===== config.mk =====
export PLATFORM = asap7
export DESIGN_NAME = restrict_env_driver
export DESIGN_NICKNAME = d
export VERILOG_FILES = /design/src/rtl/restrict_env_driver.sv
export SDC_FILE = /design/constraint.sdc
export NUM_CORES = 1
export LEC_CHECK = 0
export BUFFER_PORTS_ARGS = -buffer_cell BUFx2_ASAP7_75t_R
export CORE_UTILIZATION = 40
export CORNER = TC
export CTS_CLUSTER_DIAMETER = 10
export DETAILED_ROUTE_END_ITERATION = 12
export GPL_ROUTABILITY_DRIVEN = 0
export PLACE_DENSITY = 0.61
export SYNTH_ARGS = -nofsm -noshare
export SYNTH_HDL_FRONTEND = slang
export SYNTH_SLANG_ARGS = --single-unit

===== constraint.sdc =====
# times in ps, capacitances in fF
create_clock -name clk -period 418 [get_ports clk]
set_clock_uncertainty 10 [all_clocks]
set_input_delay 20.9 -clock clk [delete_from_list [all_inputs] [get_ports clk]]
set_output_delay 20.9 -clock clk [all_outputs]
set_load 3 [all_outputs]

===== src/rtl/restrict_env_driver.sv =====
// restrict_env_driver: stimulus-side driver for the restrict-property consumer.
// Sequences the consumer's reset_n/debug_mode/test_mode so that reset_n_out=1
// only ever coincides with debug_mode=1 and test_mode=0, and plays
// restrict_cond bursts requested on the command port.
// Optional feature macro: RESTRICT_ENV_DRV_CHECK_EN (restrict_out feedback
// checking; when undefined mismatch_cnt is tied to zero).
// cmd_ready is registered, so it reflects test_req one cycle late; a command
// presented while test_req is high is never taken (test_req wins).
module restrict_env_driver #(
  parameter int unsigned RESET_HOLD = 4,
  parameter int unsigned SETTLE     = 2,
  parameter int unsigned LEN_W      = 8
) (
  input  logic             clk,
  input  logic             reset,
  input  logic             cmd_valid,
  output logic             cmd_ready,
  input  logic [LEN_W-1:0] cmd_len,
  input  logic             test_req,
  input  logic             restrict_out,
  output logic             reset_n_out,
  output logic             debug_mode,
  output logic             test_mode,
  output logic             restrict_cond,
  output logic             busy,
  output logic [15:0]      mismatch_cnt
);

  localparam int unsigned CNT_MAX = (RESET_HOLD > SETTLE) ? RESET_HOLD : SETTLE;
  localparam int unsigned CNT_W   = $clog2(CNT_MAX + 1);

  typedef enum logic [2:0] {
    S_HOLD,
    S_SETTLE,
    S_RUN,
    S_T_ENTER,
    S_TEST,
    S_T_EXIT
  } state_t;

  state_t           state;
  logic [CNT_W-1:0] cnt;        // cycles spent in the current timed state
  logic [LEN_W-1:0] burst_rem;  // restrict_cond cycles left after the current one

  // Sequencing FSM with all consumer-facing outputs registered
  always_ff @(posedge clk or posedge reset) begin
    if (reset) begin
      state         <= S_HOLD;
      cnt           <= '0;
      burst_rem     <= '0;
      reset_n_out   <= 1'b0;
      debug_mode    <= 1'b0;
      test_mode     <= 1'b0;
      restrict_cond <= 1'b0;
      cmd_ready     <= 1'b0;
      busy          <= 1'b1;
    end else begin
      case (state)
        S_HOLD: begin
          if (cnt == CNT_W'(RESET_HOLD)) begin
            state      <= S_SETTLE;
            cnt        <= CNT_W'(1);
            debug_mode <= 1'b1;
          end else begin
            cnt <= cnt + CNT_W'(1);
          end
        end
        S_SETTLE: begin
          if (cnt == CNT_W'(SETTLE)) begin
            state       <= S_RUN;
            reset_n_out <= 1'b1;
            cmd_ready   <= !test_req;
            busy        <= 1'b0;
          end else begin
            cnt <= cnt + CNT_W'(1);
          end
        end
        S_RUN: begin
          if (restrict_cond) begin
            // burst in flight: finish it before anything else
            if (burst_rem == '0) begin
              restrict_cond <= 1'b0;
              cmd_ready     <= !test_req;
              busy          <= 1'b0;
            end else begin
              burst_rem <= burst_rem - LEN_W'(1);
            end
          end else if (test_req) begin
            state       <= S_T_ENTER;
            reset_n_out <= 1'b0;
            cmd_ready   <= 1'b0;
            busy        <= 1'b1;
          end else begin
            cmd_ready <= 1'b1;
            // zero-length commands are accepted but produce no pulse
            if (cmd_valid && cmd_ready && (cmd_len != '0)) begin
              restrict_cond <= 1'b1;
              burst_rem     <= cmd_len - LEN_W'(1);
              cmd_ready     <= 1'b0;
              busy          <= 1'b1;
            end
          end
        end
        S_T_ENTER: begin
          state     <= S_TEST;
          test_mode <= 1'b1;
        end
        S_TEST: begin
          if (!test_req) begin
            state     <= S_T_EXIT;
            test_mode <= 1'b0;
            cnt       <= CNT_W'(1);
          end
        end
        S_T_EXIT: begin
          if (cnt == CNT_W'(SETTLE)) begin
            state       <= S_RUN;
            reset_n_out <= 1'b1;
            cmd_ready   <= !test_req;
            busy        <= 1'b0;
          end else begin
            cnt <= cnt + CNT_W'(1);
          end
        end
        default: begin
          state <= S_HOLD;
          cnt   <= '0;
        end
      endcase
    end
  end

`ifdef RESTRICT_ENV_DRV_CHECK_EN
  logic exp_restrict;
  assign exp_restrict = restrict_cond & debug_mode & !test_mode;

  // Count RUN cycles where the consumer's feedback disagrees with what we drive
  always_ff @(posedge clk or posedge reset) begin
    if (reset) begin
      mismatch_cnt <= '0;
    end else if ((state == S_RUN) && (restrict_out != exp_restrict) &&
                 (mismatch_cnt != 16'hFFFF)) begin
      mismatch_cnt <= mismatch_cnt + 16'd1;
    end
  end
`else
  // Feedback is ignored when checking is compiled out
  logic unused_restrict_out;
  assign unused_restrict_out = restrict_out;
  assign mismatch_cnt        = '0;
`endif

endmodule

==> results of run 1 <==
[worst min path at each step]
stage          cells after the start  slack, ps      endpoint
4_1_cts                            4       0.07  burst_rem[0]
2_1_floorplan                      1         30  burst_rem[0]
3_5_place_dp                       3         42  burst_rem[0]
3_3_place_gp                       3         42  burst_rem[0]
5_1_grt                            4          2  burst_rem[7]
6_report                           4       -0.6  burst_rem[0]
[power breakdown]
part	internal, mW	leakage [nW]	switching, mW
clock	0.0154	0.443	0.0182
sequential	0.0395	3.49	0.0000419
combinational	0.00309	16.8	0.00803
[kinds of logic after synthesis]
logic type / after synthesis / synth area share (%)
other: 2 / 0.406
AO/OA/AOI/OAI: 47 / 23.5
buffers and inverters: 45 / 13.7
flip-flops: 20 / 35.2
AND/OR/NAND/NOR: 51 / 23.4
XOR/XNOR: 5 / 3.79
[synth_stat cells (2+ instances only)]
cell type     n
OA21x2       11
AND2x2        6
AOI21x1       5
AO21x1       14
OR4x1         2
BUFx6f        3
AO32x1        3
AND4x1        2
OAI21x1       5
DFFASRHQNx1  20
OR2x2         3
AND3x1        9
INVx1        19
OA211x2       4
AOI211x1      2
OR3x1         4
BUFx2        20
NAND2x1      10
XNOR2x2       3
NOR2x1        9
[registers in the layout, indices dropped and copies added, names as in the netlist]
signal	count
cmd_ready	1
test_mode	1
reset_n_out	1
debug_mode	1
state	3
burst_rem	8
restrict_cond	1
cnt	3
busy	1
[cells in the final DEF, fill, tap and decap left out, types with 5 or more instances in the layout]
| master | instances |
|---|---|
| AND3x1 | 9 |
| AOI21x1 | 5 |
| AND2x2 | 6 |
| TIEHIx1 | 20 |
| AO21x1 | 14 |
| OAI21x1 | 5 |
| NOR2x1 | 9 |
| OA21x2 | 11 |
| NAND2x1 | 10 |
| INVx1 | 19 |
| DFFASRHQNx1 | 20 |
| TIELOx1 | 16 |
| BUFx2 | 23 |
[through the flow]
stage               setup slack, ps  utilization [%]  power (mW)  hold slack, ps
finish                         97.8             48.0      0.0844          -0.577
detailed placement              104             46.8      0.0515            42.2
floorplan                       137                -      0.0510            30.2
CTS                            99.0             48.0      0.0849          0.0700
global route                   83.7             48.0      0.0869            1.65
global placement                108             46.8      0.0514            42.5
[critical path, stage by stage (launching register included)]
cell	delay, ps
DFFASRHQNx1	90
INVx1	39
OR3x1	47
AOI21x1	60
AND4x2	55
AOI211x1	12
[cell type report]
cell class / instances / area share (%)
multi-input cells: 103 / 44.4
well taps: 52 / 6.17
repair buffers: 22 / 6.64
clock buffers: 4 / 1.60
flip-flops and latches: 20 / 30.8
inverters: 21 / 3.91
tie cells: 36 / 6.41
[metal layers]
metal	vias to the layer above	track usage [%]	wire (um)
M3	73	10.7	173
M1	590	-	-
M5	0	1.86	12
M2	841	13.7	168
M4	12	2.34	39
M7	-	0	0
M6	0	0	0
==> results.md, run 1 <==
* Placed Instances at 251
* R2R setup slack at 98 ps
* Setup crit start kind: flop
* Hold slack at -0.577 ps
* Critical path destination: burst_rem[6]
* Pre-Repair DR Iteration Count at 2
* Top_reg_cell synth: DFFASRHQNx1
* Die area at 87.2 um2
* Worst r2r src: state[2]
* Setup CP Type: reg2reg
* Ys Warns at 1
* Syn_area_per_cell at 0.127 um2
* Final Cycle Share at 76.6%
* CTS max path bufs at 2
* Crit Path Max Fanout at 13
* Failing checks: hold timing
* Cell area after synthesis at 21.5 um2
* Tightest Pin Transition at 113 ps
* Clk slew on worst S/H paths at 36 ps
* CTS buffer count at 3
* Leak at 20.7 nW
* Ranking of synthesized cells by area: DFFASRHQNx1 35%, BUFx2 6.8%, AO21x1 5.7%
* Fmax at 3120 MHz
* Core ar. at 51.2 um2
* Slew margin rel. at 64.7%
* IO Pins at 35
* Port Buf Inserts at 17
* Distinct cells, synth at 36
* Power Density at 3430 nW/um2
* Die X at 9.34 um
* Nets at 220
* Status: complete, but fails checks
* Die height at 9.34 um
* MaxCap Viol Count at 0
* Cell taking the most area after synthesis: DFFASRHQNx1
* Clock Sinks at 20
* Insertion delay to the later sink of the worst-skew pair at 47 ps
* Gr ovfl total at 0
* Routed vias at 1516
* Routed WL at 393 um
* Vias/cell at 5.88
* Final ANT Viol Nets at 0
* Min Tclk post-route at 320 ps
* Hold Path Class: in2async
* DRC viols at 0
* H-Tree Depth at 1
* CTS tree: built
* First-pass GRT wire length at 661 um
* Critical R2R Capture: burst_rem[6]
* Multi-input gate area at 10.9 um2
* Final cell count without fillers at 258
* Critical Path Sink Type: flop
* Worst EP arrival at 353 ps
* Sequential share of the synthesized area at 35.2%
* CTS Root Cell: BUFx2
* Largest net degree at the start of global routing at 23
* Cell Area, Placed at 24.0 um2
* Final number of setup-violating endpoints at 0
* ANT cells at 0
* Final setup TNS at 0 ps
* Final hold vios at 3
* Share of layout cells above drive strength 1 at 29.1%
* DPL Wire Length at 302 um
* Crit path required time at 450 ps
* Fin area at 24.6 um2
* Fraction of synthesized cell area taken by the top area cell type at 35.2%
* Peak supply drop at 0.850 mV
* Number of global-route vias before repair at 1459
* R2r worst-path depth at 5
* Gate Count Post-Synth at 170
* Initial Util at 42.1%
* Unrepaired setup endpoints after global routing: false
* Slew Viols, Final at 0
* Average wire per standard cell at 1.52 um
* GR Util All Layers at 5.84%
* Register area at 7.58 um2
* Gates resized, CTS repair at 0
* Site row count at 26
* DR iter-0 viols at 27
* Setup Buffers After CTS at 0
* Crit. Startpoint: state[2]
* Seq cells post-synth at 20
* Filler Cell Count at 286
* Area Overhead vs Synth at 14.1%
* Post-synth ARST share at 100%
* Post-CTS Hold Fix Bufs at 3
No activity file was read; power rests on OpenSTA's default activity.
==> run 2, diff against run 1 <==
==> constraint.sdc (replaced) <==
# times in ps, capacitances in fF
create_clock -name clk -period 300 [get_ports clk]
set_clock_uncertainty 10 [all_clocks]
set_input_delay 15 -clock clk [delete_from_list [all_inputs] [get_ports clk]]
set_output_delay 15 -clock clk [all_outputs]
set_load 3 [all_outputs]
==> run 2 against run 1 <==
Compared with the run above: the run now ends clean; non-clock buffer count grew 17; clock-buffer cell count did not move; final area increased by 6.2%; final cell count grew 6.6%; clock power up 37%; worst setup slack worse by 88 ps; register-to-register slack got worse by 88 ps; sequential power up 39%; routed wire length is 5.1% higher; sequential share of layout area is 1.8 points lower; first-iteration DRC count rose by 85%; utilization is 3.0 points higher.
==> results.md, run 2 (synthesis results as in run 1) <==
* Share of layout cells above drive strength 1 at 34.5%
* R2r worst-path depth at 6
* Final ANT Viol Nets at 0
* Max reg flops at 8
* Final Cycle Share at 96.7%
* Routed vias at 1614
* Insertion delay to the later sink of the worst-skew pair at 47 ps
* MaxCap Viol Count at 0
* CTS max path bufs at 2
* Initial Util at 42.1%
* Status: finished clean
* Cell Area, Placed at 25.0 um2
* ANT cells at 0
* Nets at 237
* Vias/cell at 5.87
* Tightest Pin Transition at 107 ps
* M3 wire length at 188 um
* Number of global-route vias before repair at 1541
* Port Buf Inserts at 17
* Worst EP arrival at 315 ps
* CTS buffer count at 3
* Worst Hold Endpoint: cmd_ready
* Hold Path Class: in2reg
* Unrepaired setup endpoints after global routing: false
* CTS Root Cell: BUFx2
* DR iter-0 viols at 50
* Commonest non-fill, non-tap cell in the layout: BUFx2
* Die area at 87.2 um2
* R2R setup slack at 10 ps
* WL M2 at 160 um
* Slew margin rel. at 66.4%
* Routed WL at 413 um
* Die X at 9.34 um
* Gates resized, CTS repair at 0
* Largest register by flop count: burst_rem
* CTS tree: built
* Largest net degree at the start of global routing at 13
* Leak at 24.3 nW
* Fmax at 3450 MHz
* Crit Path Max Fanout at 7
* Hold slack at 3.26 ps
* First-pass GRT wire length at 680 um
* Worst r2r src: restrict_cond
* Critical Path Sink Type: flop
* H-Tree Depth at 1
* Final setup TNS at 0 ps
* Commonest non-fill, non-tap cells in the layout: 24 x BUFx2, 20 x DFFASRHQNx1, 20 x TIEHIx1
* Gr ovfl total at 0
* Hold_sp: test_req
* Largest registers: burst_rem (8), cnt (3), state (3)
* Fin area at 26.1 um2
* IO Pins at 35
* Site row count at 26
* GR Util All Layers at 5.95%
* Setup crit start kind: flop
* Min Tclk post-route at 290 ps
* Die height at 9.34 um
* Critical R2R Capture: burst_rem[7]
* Final number of setup-violating endpoints at 0
* DRC viols at 0
* M4 wire len at 50 um
* Clock Sinks at 20
* Core ar. at 51.2 um2
* Design Power at 0.117 mW
* Crit path required time at 325 ps
* Power Density at 4480 nW/um2
* Hold path cells at 4
* Final hold vios at 0
* Peak supply drop at 1.34 mV
* Slew Viols, Final at 0
* Average wire per standard cell at 1.50 um
* Area Overhead vs Synth at 21.3%
* Clk slew on worst S/H paths at 36 ps
* Setup CP Type: reg2reg
* DPL Wire Length at 333 um
* Pre-Repair DR Iteration Count at 2
-- run 2: changes by cell type in the layout (fill, tap and decap cells not counted), sizes merged --
cell	change
BUF	+17
-- run 2: through the flow --
step | cells | worst slack, ps | utilization [%]
2_1_floorplan | 204 | 18.7 | -
3_3_place_gp | 263 | 10.9 | 48.9
3_5_place_dp | 263 | 7.35 | 48.9
4_1_cts | 271 | 4.89 | 50.2
5_1_grt | 275 | 0.325 | 51.0
6_report | 275 | 9.75 | 51.0
-- run 2: final cells by class --
type | instances | area [um2]
flip-flops and latches | 20 | 7.58
inverters | 21 | 0.962
tie cells | 36 | 1.57
well taps | 52 | 1.52
multi-input cells | 103 | 10.9
fillers | 268 | 25.1
clock buffers | 4 | 0.394
repair buffers | 39 | 3.16
-- run 2: power breakdown --
part           leakage [nW]  switching (mW)  internal [mW]
sequential             3.49       0.0000549         0.0551
clock                 0.443          0.0247         0.0215
combinational          20.4          0.0112        0.00447
-- run 2: critical path: stages (launching register included) --
cell and delay [ps]:
DFFASRHQNx1 90, INVx2 24, AND3x4 32, OA21x2 29
AND5x2 45, XOR2x1 22, AO32x1 25
-- run 2: how the worst max path moves through the flow --
stage | cells past startpoint | to | from
2_1_floorplan | 6 | burst_rem[7] | restrict_cond
3_3_place_gp | 6 | burst_rem[7] | restrict_cond
3_5_place_dp | 6 | burst_rem[7] | restrict_cond
4_1_cts | 6 | burst_rem[7] | restrict_cond
5_1_grt | 6 | burst_rem[7] | restrict_cond
6_report | 6 | burst_rem[7] | restrict_cond
-- run 2: what timing repair did --
item                                   CTS  global route
hold buffers                             4             0
setup endpoints to repair                0             3
setup buffers                            0             4
endpoints found under the hold margin   15             0
-- run 2: routing by layer --
layer  global-route usage [%]  vias up  part of all wire, %
M1                          -      624                    -
M2                       13.1      881                   39
M3                       11.7       95                   46
M4                       2.39       14                   12
M5                       1.86        0                  3.1
M6                          0        0                    0
M7                          0        -                    0
==> run 3, diff against run 2 <==
--- a/config.mk
+++ b/config.mk
@@ -11,7 +11,8 @@
 export CTS_CLUSTER_DIAMETER = 10
 export DETAILED_ROUTE_END_ITERATION = 12
 export GPL_ROUTABILITY_DRIVEN = 0
-export PLACE_DENSITY = 0.61
+export PLACE_DENSITY_LB_ADDON = 0.1
+export RECOVER_POWER = 25
 export SYNTH_ARGS = -nofsm -noshare
 export SYNTH_HDL_FRONTEND = slang
 export SYNTH_SLANG_ARGS = --single-unit
==> run 3 against run 2 <==
Compared with the run above: fmax grew 0.79%; routed wire length fell by 1.5%; sequential power is essentially flat; first-iteration DRC count decreased by 64%; sequential share of layout area increased by 0.25 points; clock power down 16%; highest routed layer unchanged; final cell count down 0.36%; combinational power about the same; worst setup slack gained 2.3 ps.
==> results.md, run 3 (synthesis results as in run 1) <==
* Final setup TNS at 0 ps
* Core ar. at 51.2 um2
* Max reg flops at 8
* R2r worst-path depth at 7
* R2R setup slack at 12 ps
* Commonest non-fill, non-tap cells in the layout: 26 x BUFx2, 20 x DFFASRHQNx1, 20 x TIEHIx1
* Final hold vios at 0
* Peak supply drop at 1.51 mV
* Final number of setup-violating endpoints at 0
* Die X at 9.34 um
* Net Sw Power at 0.0386 mW
* DR iter-0 viols at 18
* Register area at 7.58 um2
* CTS buffer count at 3
* Critical Path Sink Type: flop
* Pre-Repair DR Iteration Count at 2
* Worst Hold Endpoint: burst_rem[0]
* Hold_sp: cmd_len[0]
* Combinational group share of total power at 14.4%
* Die height at 9.34 um
* Worst EP arrival at 311 ps
* Average wire per standard cell at 1.49 um
* Clk network pwr share at 35.5%
* Critical R2R Capture: burst_rem[7]
* Vias/cell at 5.92
* Multi-input gate area at 10.9 um2
* Crit Path Max Fanout at 10
* Clock Sinks at 20
* Tightest Pin Transition at 99.8 ps
* Port Buf Inserts at 17
* Leak at 23.8 nW
* Routed vias at 1622
* H-Tree Depth at 1
* CTS Root Cell: BUFx2
* Initial Util at 42.1%
* Unrepaired setup endpoints after global routing: false
* Nets at 236
* Post-Place Setup Slack at 9.09 ps
* Filler Cell Count at 305
* DRC viols at 0
* CTS max path bufs at 2
* Largest net degree at the start of global routing at 17
* Fmax at 3470 MHz
* Share of layout cells above drive strength 1 at 34.2%
* MaxCap Viol Count at 0
* CTS tree: built
* Area Overhead vs Synth at 20.2%
* First-pass GRT wire length at 674 um
* Setup crit start kind: flop
* Setup CP Type: reg2reg
* Crit path required time at 323 ps
* Status: finished clean
* Final ANT Viol Nets at 0
* Clk slew on worst S/H paths at 40 ps
* Slew Viols, Final at 0
* ANT cells at 0
* Largest registers: burst_rem (8), cnt (3), state (3)
* Largest register by flop count: burst_rem
* Number of global-route vias before repair at 1453
* Part of the power in registers at 50.1%
* Cell-internal power at 0.0714 mW
* Commonest non-fill, non-tap cell in the layout: BUFx2
* Gates resized, CTS repair at 0
* GR Util All Layers at 5.99%
* Gr ovfl total at 0
* Slew margin rel. at 68.8%
* Routed WL at 407 um
* Final Cycle Share at 96.0%
* Setup ws final at 12.0 ps
* Hold Path Class: in2reg
* Min Tclk post-route at 288 ps
* Power Density at 4250 nW/um2
* Worst r2r src: restrict_cond
* Insertion delay to the later sink of the worst-skew pair at 49 ps
* Sw frac at 35.1%
* DPL Wire Length at 332 um
* Hold path cells at 4
* Site row count at 26
* IO Pins at 35
* Die area at 87.2 um2
## run 3: routing by layer
metal  GRT usage (%)  up-vias  routed length (um)
M1                 -      622                   -
M4              2.20       16                  39
M2              14.6      881                 172
M7                 0        -                   0
M6                 0        0                   0
M5              2.06        0                  15
M3              10.5      103                 179
## run 3: stage by stage
stage / cell area (um2) / utilization (%) / hold slack, ps / power (mW) / cells
finish: 25.9 / 50.6 / 1.56 / 0.110 / 274
global route: 25.9 / 50.6 / 0.574 / 0.114 / 274
CTS: 25.4 / 49.6 / 1.72 / 0.110 / 268
detailed placement: 24.8 / 48.5 / 31.6 / 0.0718 / 260
global placement: 24.8 / 48.5 / 31.2 / 0.0716 / 260
floorplan: 23.0 / - / 24.3 / 0.0710 / 204
## run 3: worst max path at each step
stage | from | depth (start not counted) | to
global route | restrict_cond | 7 | burst_rem[7]
CTS | restrict_cond | 7 | burst_rem[7]
floorplan | restrict_cond | 6 | burst_rem[7]
detailed placement | restrict_cond | 7 | burst_rem[7]
global placement | restrict_cond | 7 | burst_rem[7]
finish | restrict_cond | 7 | burst_rem[7]
## run 3: repair_timing
item	4_1_cts	5_1_grt
hold buffers	4	1
endpoints found under the setup margin	0	2
setup buffers	0	5
hold endpoints to repair	15	1
## run 3: area by class of cell
cell class	instances	share of cell area (%)
sequential	20	29.3
timing repair buffer	38	11.8
clock buffer	3	0.845
multi-input combinational	103	42.2
clock inverter	1	0.282
tie	36	6.08
inverter	21	3.72
tap	52	5.86
## run 3: power groups by stage
stage / clock network (mW) / logic (mW) / registers, mW
after floorplan: 0 / 0.0138 / 0.0571
after global placement: 0 / 0.0145 / 0.0571
after detailed placement: 0 / 0.0147 / 0.0571
after CTS: 0.0396 / 0.0156 / 0.0551
after global routing: 0.0422 / 0.0170 / 0.0550
final: 0.0390 / 0.0159 / 0.0551
## run 3: worst max-delay path: stages (launching register included)
cell         delay [ps]
DFFASRHQNx1          67
BUFx6f               27
INVx2                16
AND3x4               30
OA21x2               29
AND5x2               45
XOR2x1               22
AO32x1               25
